This run uses the ASAP7 PDK with modified .lib files. The gates' delay, capacitance and power values were changed, so the results differ from those of the original ASAP7. The other PDK files (.lef, .gds, wire RC) are unchanged.

`src/rtl/gshare_bht_if.sv`:
```
// Fetch/resolve-side bus of the gshare predictor: lookup request, prediction, resolve update.
interface gshare_bht_if #(
  parameter int unsigned HIST_BITS = 8
);
  logic [31:0]          lookup_PC;
  logic                 lookup_valid;
  logic                 predict_taken;
  logic [HIST_BITS-1:0] predict_hist;
  logic                 predict_ready;
  logic                 update_enable;
  logic [31:0]          update_PC;
  logic                 update_taken;
  logic [HIST_BITS-1:0] update_hist;
  logic                 update_mispredict;

  modport master (
    output lookup_PC, lookup_valid, update_enable, update_PC, update_taken, update_hist,
           update_mispredict,
    input  predict_taken, predict_hist, predict_ready
  );

  modport slave (
    input  lookup_PC, lookup_valid, update_enable, update_PC, update_taken, update_hist,
           update_mispredict,
    output predict_taken, predict_hist, predict_ready
  );
endinterface

```
`src/rtl/gshare_bht.sv`:
```
// gshare branch predictor: saturating counters indexed by PC ^ speculative global history,
// initialised by a one-entry-per-cycle hardware sweep after reset.
module gshare_bht #(
  parameter int unsigned INDEX_BITS = 10,
  parameter int unsigned CNT_BITS   = 2,
  parameter int unsigned HIST_BITS  = 8,
  parameter int unsigned INIT_VAL   = 1
) (
  input logic        clk,
  input logic        rst,
  gshare_bht_if.slave bus
);

  localparam int unsigned Depth = 2 ** INDEX_BITS;

  typedef enum logic [0:0] {StInit, StReady} state_e;

  state_e                state_q, state_d;
  logic [INDEX_BITS-1:0] sweep_q, sweep_d;
  logic [HIST_BITS-1:0]  ghr_q, ghr_d;
  logic [CNT_BITS-1:0]   table_q [Depth];

  logic                  we;
  logic [INDEX_BITS-1:0] waddr;
  logic [CNT_BITS-1:0]   wdata;
  logic [CNT_BITS-1:0]   upd_cnt;
  logic [INDEX_BITS-1:0] lookup_idx, update_idx;
  logic                  pred;

  assign lookup_idx = bus.lookup_PC[INDEX_BITS+1:2] ^ INDEX_BITS'(ghr_q);
  assign update_idx = bus.update_PC[INDEX_BITS+1:2] ^ INDEX_BITS'(bus.update_hist);
  assign upd_cnt    = table_q[update_idx];

  logic unused_pc;
  assign unused_pc = ^{bus.lookup_PC[31:INDEX_BITS+2], bus.lookup_PC[1:0],
                       bus.update_PC[31:INDEX_BITS+2], bus.update_PC[1:0]};

  always_comb begin
    state_d = state_q;
    sweep_d = sweep_q;
    ghr_d   = ghr_q;
    we      = 1'b0;
    waddr   = sweep_q;
    wdata   = CNT_BITS'(INIT_VAL);
    pred    = 1'b0;
    unique case (state_q)
      StInit: begin
        we      = 1'b1;
        sweep_d = sweep_q + 1'b1;
        if (sweep_q == INDEX_BITS'(Depth - 1)) state_d = StReady;
      end
      StReady: begin
        pred = table_q[lookup_idx][CNT_BITS-1];
        if (bus.update_enable) begin
          we    = 1'b1;
          waddr = update_idx;
          if (bus.update_taken) wdata = (&upd_cnt) ? upd_cnt : upd_cnt + 1'b1;
          else                  wdata = (|upd_cnt) ? upd_cnt - 1'b1 : upd_cnt;
        end
        // Repair from the resolved branch outranks this cycle's speculative shift.
        // Truncating {hist, bit} keeps the low HIST_BITS, which also covers HIST_BITS == 1.
        if (bus.update_enable && bus.update_mispredict) begin
          ghr_d = HIST_BITS'({bus.update_hist, bus.update_taken});
        end else if (bus.lookup_valid) begin
          ghr_d = HIST_BITS'({ghr_q, pred});
        end
      end
      default: state_d = StInit;
    endcase
  end

  assign bus.predict_taken = pred;
  assign bus.predict_hist  = ghr_q;
  assign bus.predict_ready = (state_q == StReady);

  always_ff @(posedge clk or negedge rst) begin
    if (!rst) begin
      state_q <= StInit;
      sweep_q <= '0;
      ghr_q   <= '0;
    end else begin
      state_q <= state_d;
      sweep_q <= sweep_d;
      ghr_q   <= ghr_d;
    end
  end

  // Single write port shared by the sweep and resolve updates; contents are not reset.
  always_ff @(posedge clk) begin
    if (we) table_q[waddr] <= wdata;
  end

endmodule

```
`src/flat_wrapper.sv`:
```
// flat-port wrapper written by rule: the top's interface ports become plain ports
module gshare_bht_flat 
#(
  parameter int unsigned INDEX_BITS = 10,
  parameter int unsigned CNT_BITS   = 2,
  parameter int unsigned HIST_BITS  = 8,
  parameter int unsigned INIT_VAL   = 1
)
  (clk, rst, bus_lookup_PC, bus_lookup_valid, bus_update_enable, bus_update_PC, bus_update_taken, bus_update_hist, bus_update_mispredict, bus_predict_taken, bus_predict_hist, bus_predict_ready);
  gshare_bht_if #(.HIST_BITS(HIST_BITS)) bus_i ();
  input logic clk;
  input logic rst;
  input wire logic [$bits(bus_i.lookup_PC)-1:0] bus_lookup_PC;
  input wire logic [$bits(bus_i.lookup_valid)-1:0] bus_lookup_valid;
  input wire logic [$bits(bus_i.update_enable)-1:0] bus_update_enable;
  input wire logic [$bits(bus_i.update_PC)-1:0] bus_update_PC;
  input wire logic [$bits(bus_i.update_taken)-1:0] bus_update_taken;
  input wire logic [$bits(bus_i.update_hist)-1:0] bus_update_hist;
  input wire logic [$bits(bus_i.update_mispredict)-1:0] bus_update_mispredict;
  output wire logic [$bits(bus_i.predict_taken)-1:0] bus_predict_taken;
  output wire logic [$bits(bus_i.predict_hist)-1:0] bus_predict_hist;
  output wire logic [$bits(bus_i.predict_ready)-1:0] bus_predict_ready;
  assign bus_i.lookup_PC = bus_lookup_PC;
  assign bus_i.lookup_valid = bus_lookup_valid;
  assign bus_i.update_enable = bus_update_enable;
  assign bus_i.update_PC = bus_update_PC;
  assign bus_i.update_taken = bus_update_taken;
  assign bus_i.update_hist = bus_update_hist;
  assign bus_i.update_mispredict = bus_update_mispredict;
  assign bus_predict_taken = bus_i.predict_taken;
  assign bus_predict_hist = bus_i.predict_hist;
  assign bus_predict_ready = bus_i.predict_ready;
  gshare_bht #(.INDEX_BITS(INDEX_BITS), .CNT_BITS(CNT_BITS), .HIST_BITS(HIST_BITS), .INIT_VAL(INIT_VAL)) u_core (.clk(clk), .rst(rst), .bus(bus_i));
endmodule
```
`config.mk`:
```
export PLATFORM = asap7
export DESIGN_NAME = gshare_bht_flat
export DESIGN_NICKNAME = d
export VERILOG_FILES = /design/src/rtl/gshare_bht_if.sv /design/src/rtl/gshare_bht.sv /design/src/flat_wrapper.sv
export SDC_FILE = /design/constraint.sdc
export NUM_CORES = 2
export LEC_CHECK = 0
export ABC_AREA = 0
export BUFFER_PORTS_ARGS = -buffer_cell BUFx4_ASAP7_75t_R
export CAP_MARGIN = 20
export CORE_MARGIN = 2.5
export CORE_UTILIZATION = 45
export CORNER = TC
export DETAILED_ROUTE_END_ITERATION = 8
export HOLD_SLACK_MARGIN = 6.0
export SLEW_MARGIN = 10
export SYNTH_ARGS = -nofsm -noshare
export SYNTH_HDL_FRONTEND = slang
export SYNTH_SLANG_ARGS = --single-unit
export TC_NLDM_LIB_FILES = /design/modified/asap7sc7p5t_AO_RVT_TT_nldm_211120.lib /design/modified/asap7sc7p5t_INVBUF_RVT_TT_nldm_220122.lib /design/modified/asap7sc7p5t_OA_RVT_TT_nldm_211120.lib /design/modified/asap7sc7p5t_SIMPLE_RVT_TT_nldm_211120.lib /design/modified/asap7sc7p5t_SEQ_RVT_TT_nldm_220123.lib
```
`constraint.sdc`:
```
# times in ps, capacitances in fF
create_clock -name clk -period 990 [get_ports clk]
set_clock_uncertainty 5 [all_clocks]
set_input_delay 148.5 -clock clk [delete_from_list [all_inputs] [get_ports clk]]
set_output_delay 148.5 -clock clk [all_outputs]
set_load 10 [all_outputs]
```
`asap7_excerpts/config.mk`:
```
# Excerpt of asap7/config.mk
# A value set with ?= is a default, which the design's own settings replace.
export DONT_USE_CELLS          = *x1p*_ASAP7* *xp*_ASAP7*
export DONT_USE_CELLS          += SDF* ICG*
export MIN_ROUTING_LAYER       ?= M2
export MIN_CLK_ROUTING_LAYER   ?= M4
export MAX_ROUTING_LAYER       ?= M7
```
`asap7_excerpts/tech.lef`:
```
# Excerpt of asap7/lef/asap7_tech_1x_201209.lef
LAYER M1
  TYPE ROUTING ;
  DIRECTION VERTICAL ;
  PITCH 0.036 ;
  WIDTH 0.018 ;
END M1
LAYER M2
  TYPE ROUTING ;
  DIRECTION HORIZONTAL ;
  WIDTH 0.018 ;
  PITCH 0.045 0.036 ;
END M2
LAYER M3
  TYPE ROUTING ;
  DIRECTION VERTICAL ;
  PITCH 0.036 ;
  WIDTH 0.018 ;
END M3
LAYER M4
  TYPE ROUTING ;
  DIRECTION HORIZONTAL ;
  PITCH 0.048 ;
  WIDTH 0.024 ;
END M4
LAYER M5
  TYPE ROUTING ;
  DIRECTION VERTICAL ;
  PITCH 0.048 ;
  WIDTH 0.024 ;
END M5
LAYER M6
  TYPE ROUTING ;
  DIRECTION HORIZONTAL ;
  PITCH 0.064 ;
  WIDTH 0.032 ;
END M6
LAYER M7
  TYPE ROUTING ;
  DIRECTION VERTICAL ;
  PITCH 0.064 ;
  WIDTH 0.032 ;
  TYPE ROUTING ;
  DIRECTION VERTICAL ;
END M7
# Excerpt of asap7/lef/asap7sc7p5t_28_R_1x_220121a.lef
SITE asap7sc7p5t
  CLASS CORE ;
  SIZE 0.054 BY 0.270 ;
END asap7sc7p5t
```
`asap7_excerpts/setRC.tcl`:
```
# Excerpt of asap7/setRC.tcl
# kohm/um and fF/um, for estimates until the routed wires are extracted.
set_layer_rc -layer M2 -resistance 4.62311E-02 -capacitance 1.84542E-01
set_layer_rc -layer M3 -resistance 3.63251E-02 -capacitance 1.53955E-01
set_layer_rc -layer M4 -resistance 2.03083E-02 -capacitance 1.89434E-01
set_layer_rc -layer M5 -resistance 1.93005E-02 -capacitance 1.71593E-01
set_layer_rc -layer M6 -resistance 1.18619E-02 -capacitance 1.76146E-01
set_layer_rc -layer M7 -resistance 1.25311E-02 -capacitance 1.47030E-01
set_wire_rc -signal -resistance 3.23151E-02 -capacitance 1.73323E-01
set_wire_rc -clock -resistance 5.13971E-02 -capacitance 1.44549E-01
```
`asap7_excerpts/modified/cells.lib`:
```
/* Modified .lib (not the original ASAP7 values) */
/* An excerpt, not the whole library; the values are the modified ones that the flow read. Cells:
   for some kinds of gate, the type with the most instances after synthesis. It also covers part of
   the worst setup path after layout. Some of that path's arcs have their delay table, with only the
   index points near the path's slews and loads. Of an arc's conditions, only those that set its
   delay on the path are kept. Further tables are examples, with their first few index points only.
   Units and nominal conditions, the same in each file, are given once. Everything else is left out.
   */
/* /design/modified/asap7sc7p5t_AO_RVT_TT_nldm_211120.lib (modified) */
library (asap7sc7p5t_AO_RVT_TT_nldm_211120) {
  delay_model : table_lookup;
  capacitive_load_unit (1,ff);
  leakage_power_unit : "1pW";
  time_unit : "1ps";
  voltage_unit : "1V";
  nom_voltage : 0.7;
  lu_table_template (delay_template_7x7_x1) {
    variable_1 : input_net_transition;
    variable_2 : total_output_net_capacitance;
  }
  cell (AO211x2_ASAP7_75t_R) {
    area : 0.23328;
    pin (Y) {
      direction : output;
      function : "(A1 * A2) + (B) + (C)";
      max_capacitance : 92.16;
      timing () {
        related_pin : "A2";
        timing_sense : positive_unate;
        timing_type : combinational;
        cell_fall (delay_template_7x7_x1) {
          index_1 ("5, 10, 20");
          index_2 ("2.88, 5.76");
          values ( \
            "34.8085, 42.0745", \
            "36.459, 43.7314", \
            "39.2313, 46.5108" \
          );
        }
      }
    }
    pin (A1) {
      direction : input;
      capacitance : 0.732768;
    }
    pin (A2) {
      direction : input;
      capacitance : 0.690436;
    }
    pin (B) {
      direction : input;
      capacitance : 0.664309;
    }
    pin (C) {
      direction : input;
      capacitance : 0.696494;
    }
  }
  cell (AO21x1_ASAP7_75t_R) {
    area : 0.08748;
    leakage_power () {
      value : 116.48;
    }
    pin (Y) {
      direction : output;
      function : "(A1 * A2) + (B)";
      max_capacitance : 46.08;
    }
    pin (A1) {
      direction : input;
      capacitance : 0.45038;
    }
    pin (A2) {
      direction : input;
      capacitance : 0.461716;
    }
    pin (B) {
      direction : input;
      capacitance : 0.462297;
    }
  }
}
/* /design/modified/asap7sc7p5t_INVBUF_RVT_TT_nldm_220122.lib (modified) */
library (asap7sc7p5t_INVBUF_RVT_TT_nldm_211120) {
  lu_table_template (delay_template_7x7_x1) {
    variable_1 : input_net_transition;
    variable_2 : total_output_net_capacitance;
  }
  cell (BUFx12f_ASAP7_75t_R) {
    area : 0.26244;
    pin (Y) {
      direction : output;
      function : "A";
      max_capacitance : 368.64;
      timing () {
        related_pin : "A";
        timing_sense : positive_unate;
        timing_type : combinational;
        cell_fall (delay_template_7x7_x1) {
          index_1 ("5, 10, 20, 40");
          index_2 ("5.76, 11.52, 23.04");
          values ( \
            "13.6526, 15.6354, 18.943", \
            "15.222, 17.2102, 20.5341", \
            "18.1629, 20.1438, 23.4447", \
            "23.1746, 25.2209, 28.613" \
          );
        }
      }
    }
    pin (A) {
      direction : input;
      capacitance : 2.6006;
    }
  }
  cell (BUFx2_ASAP7_75t_R) {
    area : 0.0729;
    leakage_power () {
      value : 125.512;
    }
    pin (Y) {
      direction : output;
      function : "A";
      max_capacitance : 92.16;
    }
    pin (A) {
      direction : input;
      capacitance : 0.59305;
    }
  }
  cell (INVx1_ASAP7_75t_R) {
    area : 0.04374;
    leakage_power () {
      value : 102.829;
    }
    pin (Y) {
      direction : output;
      function : "!A";
      max_capacitance : 46.08;
      timing () {
        related_pin : "A";
        timing_sense : negative_unate;
        timing_type : combinational;
        cell_rise (delay_template_7x7_x1) {
          index_1 ("5, 10, 20");
          index_2 ("0.72, 1.44");
          values ( \
            "7.52879, 10.727", \
            "9.4823, 12.6613", \
            "12.6366, 16.6428" \
          );
        }
      }
    }
    pin (A) {
      direction : input;
      capacitance : 0.508341;
    }
  }
}
/* /design/modified/asap7sc7p5t_OA_RVT_TT_nldm_211120.lib (modified) */
library (asap7sc7p5t_OA_RVT_TT_nldm_211120) {
  lu_table_template (delay_template_7x7_x1) {
    variable_1 : input_net_transition;
    variable_2 : total_output_net_capacitance;
  }
  power_lut_template (power_template_7x7_x1) {
    variable_1 : input_transition_time;
    variable_2 : total_output_net_capacitance;
  }
  cell (OA211x2_ASAP7_75t_R) {
    area : 0.11664;
    pin (Y) {
      direction : output;
      function : "(A1 * B * C) + (A2 * B * C)";
      max_capacitance : 92.16;
      timing () {
        related_pin : "B";
        timing_sense : positive_unate;
        timing_type : combinational;
        when : "(A1 * A2 * C)";
        cell_fall (delay_template_7x7_x1) {
          index_1 ("10, 20, 40, 80");
          index_2 ("1.44, 2.88, 5.76, 11.52");
          values ( \
            "56.7265, 62.9523, 72.7932, 89.276", \
            "61.8091, 68.0049, 77.9125, 94.4106", \
            "73.5008, 79.6146, 89.6006, 106.125", \
            "94.9527, 101.236, 111.18, 127.767" \
          );
        }
      }
    }
    pin (A1) {
      direction : input;
      capacitance : 0.512497;
    }
    pin (A2) {
      direction : input;
      capacitance : 0.542753;
    }
    pin (B) {
      direction : input;
      capacitance : 0.413503;
    }
    pin (C) {
      direction : input;
      capacitance : 0.424677;
    }
  }
  cell (OA21x2_ASAP7_75t_R) {
    area : 0.10206;
    leakage_power () {
      value : 350.309;
    }
    pin (Y) {
      direction : output;
      function : "(A1 * B) + (A2 * B)";
      max_capacitance : 92.16;
      internal_power () {
        related_pin : "B";
        when : "(!A1 * A2)";
        rise_power (power_template_7x7_x1) {
          index_1 ("5, 10, 20");
          index_2 ("1.44, 2.88");
          values ( \
            "0.274611, 0.287882", \
            "0.268757, 0.281627", \
            "0.262141, 0.268099" \
          );
        }
      }
    }
    pin (A1) {
      direction : input;
      capacitance : 0.582418;
    }
    pin (A2) {
      direction : input;
      capacitance : 0.614136;
    }
    pin (B) {
      direction : input;
      capacitance : 0.601287;
    }
  }
}
/* /design/modified/asap7sc7p5t_SIMPLE_RVT_TT_nldm_211120.lib (modified) */
library (asap7sc7p5t_SIMPLE_RVT_TT_nldm_211120) {
  lu_table_template (delay_template_7x7_x1) {
    variable_1 : input_net_transition;
    variable_2 : total_output_net_capacitance;
  }
  power_lut_template (power_template_7x7_x1) {
    variable_1 : input_transition_time;
    variable_2 : total_output_net_capacitance;
  }
  cell (AND2x2_ASAP7_75t_R) {
    area : 0.08748;
    leakage_power () {
      value : 259.13;
    }
    pin (Y) {
      direction : output;
      function : "(A * B)";
      max_capacitance : 92.16;
    }
    pin (A) {
      direction : input;
      capacitance : 0.376994;
    }
    pin (B) {
      direction : input;
      capacitance : 0.410531;
    }
  }
  cell (AND4x1_ASAP7_75t_R) {
    area : 0.10206;
    pin (Y) {
      direction : output;
      function : "(A * B * C * D)";
      max_capacitance : 46.08;
      timing () {
        related_pin : "B";
        timing_sense : positive_unate;
        timing_type : combinational;
        cell_fall (delay_template_7x7_x1) {
          index_1 ("10, 20");
          index_2 ("0.72, 1.44, 2.88");
          values ( \
            "19.9315, 23.1568, 29.0336", \
            "24.0437, 27.2705, 33.1315" \
          );
        }
      }
    }
    pin (A) {
      direction : input;
      capacitance : 0.463804;
    }
    pin (B) {
      direction : input;
      capacitance : 0.430966;
    }
    pin (C) {
      direction : input;
      capacitance : 0.428457;
    }
    pin (D) {
      direction : input;
      capacitance : 0.442868;
    }
  }
  cell (MAJx2_ASAP7_75t_R) {
    area : 0.13122;
    leakage_power () {
      value : 294.962;
    }
    pin (Y) {
      direction : output;
      function : "(A * B) + (A * C) + (B * C)";
      max_capacitance : 92.16;
      timing () {
        related_pin : "A";
        timing_sense : positive_unate;
        timing_type : combinational;
        cell_rise (delay_template_7x7_x1) {
          index_1 ("5, 10, 20");
          index_2 ("1.44, 2.88");
          values ( \
            "27.6943, 32.6085", \
            "29.5794, 34.4839", \
            "33.7133, 38.5986" \
          );
        }
      }
    }
    pin (A) {
      direction : input;
      capacitance : 0.585666;
    }
    pin (B) {
      direction : input;
      capacitance : 1.10516;
    }
    pin (C) {
      direction : input;
      capacitance : 0.93983;
    }
  }
  cell (NAND2x1_ASAP7_75t_R) {
    area : 0.08748;
    leakage_power () {
      value : 112.22;
    }
    pin (Y) {
      direction : output;
      function : "(!A) + (!B)";
      max_capacitance : 46.08;
      timing () {
        related_pin : "A";
        timing_sense : negative_unate;
        timing_type : combinational;
        cell_rise (delay_template_7x7_x1) {
          index_1 ("5, 10, 20");
          index_2 ("0.72, 1.44, 2.88");
          values ( \
            "12.5563, 16.143, 23.1386", \
            "14.6319, 18.3363, 25.3086", \
            "19.0583, 22.6929, 29.7516" \
          );
        }
      }
      internal_power () {
        related_pin : "B";
        rise_power (power_template_7x7_x1) {
          index_1 ("5, 10");
          index_2 ("0.72, 1.44, 2.88");
          values ( \
            "0.182261, 0.189512, 0.195384", \
            "0.175091, 0.180771, 0.187342" \
          );
        }
      }
    }
    pin (A) {
      direction : input;
      capacitance : 0.92087;
    }
    pin (B) {
      direction : input;
      capacitance : 0.921008;
    }
  }
  cell (NOR2x1_ASAP7_75t_R) {
    area : 0.08748;
    leakage_power () {
      value : 83.7041;
    }
    pin (Y) {
      direction : output;
      function : "(!A * !B)";
      max_capacitance : 46.08;
    }
    pin (A) {
      direction : input;
      capacitance : 1.16158;
    }
    pin (B) {
      direction : input;
      capacitance : 1.17993;
    }
  }
  cell (NOR2x2_ASAP7_75t_R) {
    area : 0.1458;
    pin (Y) {
      direction : output;
      function : "(!A * !B)";
      max_capacitance : 92.16;
      timing () {
        related_pin : "B";
        timing_sense : negative_unate;
        timing_type : combinational;
        cell_rise (delay_template_7x7_x1) {
          index_1 ("5, 10, 20");
          index_2 ("1.44, 2.88");
          values ( \
            "11.6008, 15.6385", \
            "13.7484, 17.894", \
            "17.2752, 22.2539" \
          );
        }
      }
    }
    pin (A) {
      direction : input;
      capacitance : 2.23972;
    }
    pin (B) {
      direction : input;
      capacitance : 2.37896;
    }
  }
  cell (OR2x2_ASAP7_75t_R) {
    area : 0.08748;
    leakage_power () {
      value : 171.212;
    }
    pin (Y) {
      direction : output;
      function : "(A) + (B)";
      max_capacitance : 92.16;
    }
    pin (A) {
      direction : input;
      capacitance : 0.486448;
    }
    pin (B) {
      direction : input;
      capacitance : 0.499933;
    }
  }
  cell (OR3x1_ASAP7_75t_R) {
    area : 0.08748;
    pin (Y) {
      direction : output;
      function : "(A) + (B) + (C)";
      max_capacitance : 46.08;
      timing () {
        related_pin : "C";
        timing_sense : positive_unate;
        timing_type : combinational;
        cell_fall (delay_template_7x7_x1) {
          index_1 ("5, 10, 20");
          index_2 ("0.72, 1.44");
          values ( \
            "28.2402, 31.8511", \
            "29.3647, 32.9975", \
            "31.4741, 35.1018" \
          );
        }
      }
    }
    pin (A) {
      direction : input;
      capacitance : 0.567849;
    }
    pin (B) {
      direction : input;
      capacitance : 0.53094;
    }
    pin (C) {
      direction : input;
      capacitance : 0.531214;
    }
  }
  cell (TIEHIx1_ASAP7_75t_R) {
    area : 0.04374;
    leakage_power () {
      value : 1.5783;
    }
    pin (H) {
      direction : output;
      function : "1";
    }
  }
  cell (XNOR2x2_ASAP7_75t_R) {
    area : 0.16038;
    leakage_power () {
      value : 378.459;
    }
    pin (Y) {
      direction : output;
      function : "(A * B) + (!A * !B)";
      max_capacitance : 92.16;
    }
    pin (A) {
      direction : input;
      capacitance : 0.836483;
    }
    pin (B) {
      direction : input;
      capacitance : 0.808699;
    }
  }
  cell (XOR2x2_ASAP7_75t_R) {
    area : 0.16038;
    pin (Y) {
      direction : output;
      function : "(A * !B) + (!A * B)";
      max_capacitance : 92.16;
      timing () {
        related_pin : "B";
        timing_sense : positive_unate;
        timing_type : combinational;
        when : "!A";
        cell_fall (delay_template_7x7_x1) {
          index_1 ("20, 40");
          index_2 ("2.88, 5.76");
          values ( \
            "31.8851, 37.4377", \
            "36.5018, 42.0656" \
          );
        }
      }
    }
    pin (A) {
      direction : input;
      capacitance : 0.79192;
    }
    pin (B) {
      direction : input;
      capacitance : 0.835947;
    }
  }
}
/* /design/modified/asap7sc7p5t_SEQ_RVT_TT_nldm_220123.lib (modified) */
library (asap7sc7p5t_SEQ_RVT_TT_nldm_220123) {
  lu_table_template (delay_template_7x7) {
    variable_1 : input_net_transition;
    variable_2 : total_output_net_capacitance;
  }
  power_lut_template (passive_power_template_7x1) {
    variable_1 : input_transition_time;
  }
  cell (DFFASRHQNx1_ASAP7_75t_R) {
    area : 0.37908;
    pin (QN) {
      direction : output;
      function : "IQN";
      max_capacitance : 46.08;
      timing () {
        related_pin : "CLK";
        timing_sense : non_unate;
        timing_type : rising_edge;
        cell_fall (delay_template_7x7) {
          index_1 ("10, 20");
          index_2 ("0.72, 1.44");
          values ( \
            "88.0653, 97.5684", \
            "93.5379, 103.044" \
          );
        }
      }
    }
    pin (CLK) {
      direction : input;
      capacitance : 0.490673;
    }
    pin (D) {
      direction : input;
      capacitance : 0.59538;
    }
    pin (RESETN) {
      direction : input;
      capacitance : 0.784177;
    }
    pin (SETN) {
      direction : input;
      capacitance : 1.14422;
    }
    ff (IQN,IQNN) {
      clear : "!SETN";
      clocked_on : "CLK";
      next_state : "!D";
      preset : "!RESETN";
    }
  }
  cell (DFFHQNx1_ASAP7_75t_R) {
    area : 0.2916;
    leakage_power () {
      value : 321.632;
    }
    pin (QN) {
      direction : output;
      function : "IQN";
      max_capacitance : 46.08;
    }
    pin (CLK) {
      direction : input;
      capacitance : 0.50322;
      internal_power () {
        when : "(!D * !QN)";
        fall_power (passive_power_template_7x1) {
          index_1 ("5, 10, 20");
          values ( \
            "0.803372, 0.798567, 0.790308" \
          );
        }
      }
    }
    pin (D) {
      direction : input;
      capacitance : 0.592351;
    }
    ff (IQN,IQNN) {
      clocked_on : "CLK";
      next_state : "!D";
    }
  }
}
```
(results with the modified .lib)
Use of the excerpt's cells after synthesis.
Instances and area: NAND2x1 (count 3149, total area 275.475 um2); OA21x2 (count 2069, total area 211.162 um2); DFFHQNx1 (count 2048, total area 597.197 um2); OA211x2 (count 1282, total area 149.532 um2); INVx1 (count 990, total area 43.303 um2); BUFx2 (count 929, total area 67.724 um2); OR2x2 (count 760, total area 66.485 um2); AND2x2 (count 690, total area 60.361 um2); OR3x1 (count 632, total area 55.287 um2); AO21x1 (count 393, total area 34.380 um2); NOR2x1 (count 46, total area 4.024 um2); DFFASRHQNx1 (count 19, total area 7.203 um2); XNOR2x2 (count 19, total area 3.047 um2); XOR2x2 (count 16, total area 2.566 um2); AO211x2 (count 3, total area 0.700 um2); AND4x1 (count 3, total area 0.306 um2); MAJx2 (count 1, total area 0.131 um2); TIEHIx1 (count 1, total area 0.044 um2); other types (19) (count 609, total area 75.743 um2); all cells (count 13659, total area 1654.670 um2).

Slew, load and delay along the final worst setup path. Extracted parasitics: loads include the wires, and delays are computed at the effective capacitance, not at the whole load.

Kind: register to output. Clock arrival at the launching flip-flop: 110.0 ps.

Arc by arc: DFFASRHQNx1 (arc CLK->QN, edge in and out rise->fall, input wire delay 0.0 ps, input slew 14.0 ps, fanout 1, load 0.79 fF, cell delay 91.1 ps, arrival at the output 201.1 ps); BUFx3 (arc A->Y, edge in and out fall->fall, input wire delay 0.1 ps, input slew 34.8 ps, fanout 4, load 9.59 fF, cell delay 28.1 ps, arrival at the output 229.3 ps); XOR2x2 (arc B->Y, edge in and out fall->fall, input wire delay 7.7 ps, input slew 34.2 ps, fanout 4, load 5.67 fF, cell delay 40.3 ps, arrival at the output 277.3 ps); BUFx6f (arc A->Y, edge in and out fall->fall, input wire delay 0.3 ps, input slew 25.2 ps, fanout 3, load 7.48 fF, cell delay 21.2 ps, arrival at the output 298.9 ps); BUFx12f (arc A->Y, edge in and out fall->fall, input wire delay 1.5 ps, input slew 13.4 ps, fanout 7, load 17.02 fF, cell delay 16.3 ps, arrival at the output 316.7 ps); BUFx12f (arc A->Y, edge in and out fall->fall, input wire delay 10.0 ps, input slew 34.4 ps, fanout 7, load 6.17 fF, cell delay 21.7 ps, arrival at the output 348.4 ps); AND2x2 (arc B->Y, edge in and out fall->fall, input wire delay 0.7 ps, input slew 8.6 ps, fanout 1, load 0.59 fF, cell delay 22.0 ps, arrival at the output 371.1 ps); OR3x1 (arc C->Y, edge in and out fall->fall, input wire delay 0.0 ps, input slew 10.3 ps, fanout 1, load 0.79 fF, cell delay 29.8 ps, arrival at the output 401.0 ps); OA211x2 (arc B->Y, edge in and out fall->fall, input wire delay 0.1 ps, input slew 13.8 ps, fanout 1, load 0.91 fF, cell delay 56.4 ps, arrival at the output 457.4 ps); OA21x2 (arc A1->Y, edge in and out fall->fall, input wire delay 0.1 ps, input slew 20.8 ps, fanout 1, load 0.61 fF, cell delay 39.7 ps, arrival at the output 497.3 ps); OR3x1 (arc C->Y, edge in and out fall->fall, input wire delay 0.0 ps, input slew 16.1 ps, fanout 1, load 0.69 fF, cell delay 30.5 ps, arrival at the output 527.8 ps); OA31x2 (arc B1->Y, edge in and out fall->fall, input wire delay 0.1 ps, input slew 14.5 ps, fanout 1, load 0.83 fF, cell delay 43.3 ps, arrival at the output 571.1 ps); AO211x2 (arc A2->Y, edge in and out fall->fall, input wire delay 0.1 ps, input slew 17.0 ps, fanout 1, load 5.17 fF, cell delay 42.7 ps, arrival at the output 614.0 ps); OA211x2 (arc B->Y, edge in and out fall->fall, input wire delay 3.4 ps, input slew 36.6 ps, fanout 1, load 5.04 fF, cell delay 84.0 ps, arrival at the output 701.4 ps); OR4x1 (arc A->Y, edge in and out fall->fall, input wire delay 2.9 ps, input slew 46.2 ps, fanout 1, load 0.47 fF, cell delay 40.9 ps, arrival at the output 745.2 ps); AND4x1 (arc B->Y, edge in and out fall->fall, input wire delay 0.0 ps, input slew 12.5 ps, fanout 1, load 1.38 fF, cell delay 23.9 ps, arrival at the output 769.1 ps); BUFx6f (arc A->Y, edge in and out fall->fall, input wire delay 0.1 ps, input slew 15.7 ps, fanout 2, load 8.80 fF, cell delay 18.5 ps, arrival at the output 787.7 ps); NOR2x2 (arc B->Y, edge in and out fall->rise, input wire delay 3.9 ps, input slew 18.5 ps, fanout 1, load 1.45 fF, cell delay 16.8 ps, arrival at the output 808.4 ps); BUFx6f (arc A->Y, edge in and out rise->rise, input wire delay 0.1 ps, input slew 27.4 ps, fanout 1, load 10.24 fF, cell delay 22.2 ps, arrival at the output 830.7 ps).

Arrival time: 832.2 ps. Required time: 836.5 ps. Path slack: 4.3 ps.

(results with the modified .lib)
==> metrics.yaml <==
status:
  status: "complete, but fails checks"
  violations: "slew limit"
worst_setup_path:
  path_max_fanout: 7
  r2r_end: "u_core.table_q[410][1]"
  ff2ff_path_depth: 10
  worstPathRequired_ps: 837
  end_kind: "primary output"
  start_kind: "register"
  worstPathArrival_ps: 832
  reg2reg_slack_ps: 181
  critPathKind: "reg2out"
  r2r_start: "u_core.bus.predict_ready"
timing:
  rsz0062_at_grt: "yes"
  hold_slack_ps: 38.4
  post-route-min-period_ps: 986
  tightest_slew_ps: 321
  fmax_mhz: 1010
  final_max_slew_viol_count: 3
  setup_viol: 0
  hold_violations: 0
  relSlewSlack_pct: -0.445
  period_share_pct: 99.6
drt:
  drc: 0
  drtIter0Drc: 3133
  m4_length_um: 6650
  post_drt_wl_per_cell_um: 3.59
  antenna_left: 0
  finalWirelength_um: 50400
  vias_per_cell: 9.10
  first_pass_iters: 6
  wl_m3_um: 24300
  vias: 127669
  wl_m2_um: 18200
cells_and_area:
  antenna_cells: 0
  layout.nets: 13350
  syn2layout_area_growth_pct: 3.92
  drive_gt1_share_pct: 44.3
  stdcell_area_sq_um: 1720
  final_cells: 14032
yosys:
  synth_compound_area_share_pct: 27.1
  avgSynthCellArea_sq_um: 0.121
  synth_comb_area_leader: "simple AND/OR/NAND/NOR gates"
  synthSimpleGateAreaFrac_pct: 28.5
  synth_adder_area_share_pct: 0.00793
  syn_inst: 13659
  ys_seq_area_share_pct: 36.5
  synth_seq_cells: 2067
  syn_area_sq_um: 1650
  ys_warn_count: 1
  yosys.area_share.xor_xnor_pct: 0.339
  synth_cell_type_count: 37
place:
  placed_cell_area_sq_um: 1650
  place_hpwl_um: 30400
  placed_cells: 13794
  io_buffers: 43
  gp_congestion: 0.595
power_and_ir_drop:
  pwr_density_cell_nw_per_um2: 4210
  p_leak_nw: 2730
  power_frac_comb_pct: 14.1
  clockPowerShare_pct: 38.1
  p_int_mw: 5.76
  finalPower_mw: 7.24
  swShare_pct: 20.3
  peakVddDrop_v: 0.00316
  p_sw_mw: 1.47
  seqPwrFrac_pct: 47.7
global_routing:
  grt_overflow: 0
  grt_max_degree: 81
  grt_usage_pct: 13.2
  grt_pass1_vias: 107642
  grt_pass1_wl_um: 69600
floorplan:
  start_util_pct: 45.4
  die_w_um: 65.6
  rows: 223
  top_level_ports: 88
  fp.dieArea_sq_um: 4310
  core_sq_um: 3650
  fp.dieH_um: 65.6
job:
  cap_violations: 0
cts:
  clk_path_buf_depth: 4
  cts_tree: "done"
  h-tree-depth: 3
  root_buffer: "BUFx16f"
  clk_pin_slew_ps: 17
  cts_buffers: 113
  clk_latency_ps: 113
  clock_sinks: 2067
worst_hold_path:
  min_path_type: "in2async"
what timing repair did:
action	CTS	global route
pin swaps	8	33
endpoints found under the hold margin	19	0
gates resized for setup	20	64
setup buffers	4	14
gates cloned	1	12
endpoints found under the setup margin	1	1
hold buffers	3	0
per-stage QoR:
stage          util [%]  setup TNS (ps)  setup slack [ps]
3_5_place_dp       45.3           -1507             -17.9
5_1_grt            47.1           -20.1             -20.1
2_1_floorplan         -               0               172
3_3_place_gp       45.3           -2212             -22.3
6_report           47.1               0              4.32
4_1_cts            47.0           -7.96             -7.96
worst max-delay path by stage:
stage | slack, ps | start | end | cells after the start
after floorplan | 172 | bus_lookup_PC[2] | bus_predict_taken | 14
after CTS | -8 | u_core.bus.predict_hist[0] | bus_predict_taken | 16
after global placement | -22 | bus_update_hist[0] | u_core.table_q[293][1] | 17
after detailed placement | -18 | bus_update_hist[0] | u_core.table_q[298][1] | 17
final | 4 | u_core.bus.predict_hist[0] | bus_predict_taken | 18
after global routing | -20 | u_core.bus.predict_hist[0] | bus_predict_taken | 18
logic make-up after synthesis:
logic type	Yosys count
flops	2067
compound gates	4109
xor+xnor	35
fa+ha+maj	1
other cells	1
simple gates	5378
buf+inv	2068
sequential cells by signal (all words and copies together) (netlist names):
| signal | count |
|---|---|
| u_core.sweep_q | 10 |
| u_core.bus.predict_hist | 8 |
| u_core.bus.predict_ready | 1 |
| u_core.table_q | 2048 |
cell usage in the layout (no fill, tap or decap), types with 80 or more instances in the layout:
cell | synthesis | final
AND2x2 | 690 | 673
AND3x1 | 81 | 80
AO21x1 | 393 | 392
BUFx24 | 0 | 105
BUFx3 | 119 | 311
BUFx6f | 6 | 142
DFFHQNx1 | 2048 | 2048
INVx1 | 990 | 1002
NAND2x1 | 3149 | 3149
OA211x2 | 1282 | 1282
OA21x2 | 2069 | 2069
OA33x2 | 255 | 255
OR2x2 | 760 | 760
OR3x1 | 632 | 632
cell usage after synthesis:
master / n / area, sq um
NAND2x1: 3149 / 275
OA211x2: 1282 / 150
MAJx2: 1 / 0.131
INVx1: 990 / 43.3
NAND3x1: 2 / 0.321
XOR2x2: 16 / 2.57
OA22x2: 9 / 1.31
TIEHIx1: 1 / 0.0437
AND2x2: 690 / 60.4
BUFx2: 929 / 67.7
NAND2x2: 1 / 0.146
NOR2x1: 46 / 4.02
AO33x2: 62 / 9.04
OAI21x1: 4 / 0.467
DFFASRHQNx1: 19 / 7.20
AOI21x1: 9 / 1.05
AO21x1: 393 / 34.4
OAI22x1: 7 / 1.02
XNOR2x2: 19 / 3.05
OR3x1: 632 / 55.3
AND3x1: 81 / 7.09
OA31x2: 2 / 0.437
AND4x1: 3 / 0.306
OA21x2: 2069 / 211
AOI22x1: 4 / 0.583
AO31x2: 2 / 0.467
BUFx3: 119 / 10.4
DFFHQNx1: 2048 / 597
OR2x2: 760 / 66.5
BUFx4f: 24 / 2.80
AO211x2: 3 / 0.700
OR4x1: 9 / 0.919
BUFx6f: 6 / 0.875
AO32x1: 6 / 0.700
OA33x2: 255 / 37.2
OR5x1: 5 / 0.583
AOI211x1: 2 / 0.350
layout make-up:
type	instances	area (sq um)
Multi-Input combinational cell	9523	926
Clock inverter	86	10.2
Clock buffer	118	49.8
Timing Repair Buffer	558	65.1
Tie cell	19	0.831
Tap cell	671	19.6
Sequential cell	2067	604
Inverter	990	43.3
Fill cell	17897	1930
per-layer routing:
layer	global-route usage (%)	vias to the layer above	share of wire (%)
M2	30.9	72094	36
M7	0	-	0
M6	0.0622	0	0.085
M3	27.3	9502	48
M4	3.58	705	13
M1	-	45340	-
M5	2.08	28	2.4
worst max-delay path, cell delays in order (launching register included):
cell	delay, ps
DFFASRHQNx1	91
BUFx3	28
XOR2x2	40
BUFx6f	21
BUFx12f	16
BUFx12f	22
AND2x2	22
OR3x1	30
OA211x2	56
OA21x2	40
OR3x1	30
OA31x2	43
AO211x2	43
OA211x2	84
OR4x1	41
AND4x1	24
BUFx6f	19
NOR2x2	17
BUFx6f	22
power groups by stage:
stage | Sequential, mW | Combinational [mW] | Clock, mW
after global placement | 3.56 | 0.972 | 0
after detailed placement | 3.56 | 0.971 | 0
after CTS | 3.46 | 0.978 | 2.76
after global routing | 3.45 | 1.04 | 2.83
after floorplan | 3.56 | 0.792 | 0
final | 3.45 | 1.02 | 2.76
No activity file was read; power rests on OpenSTA's default activity.
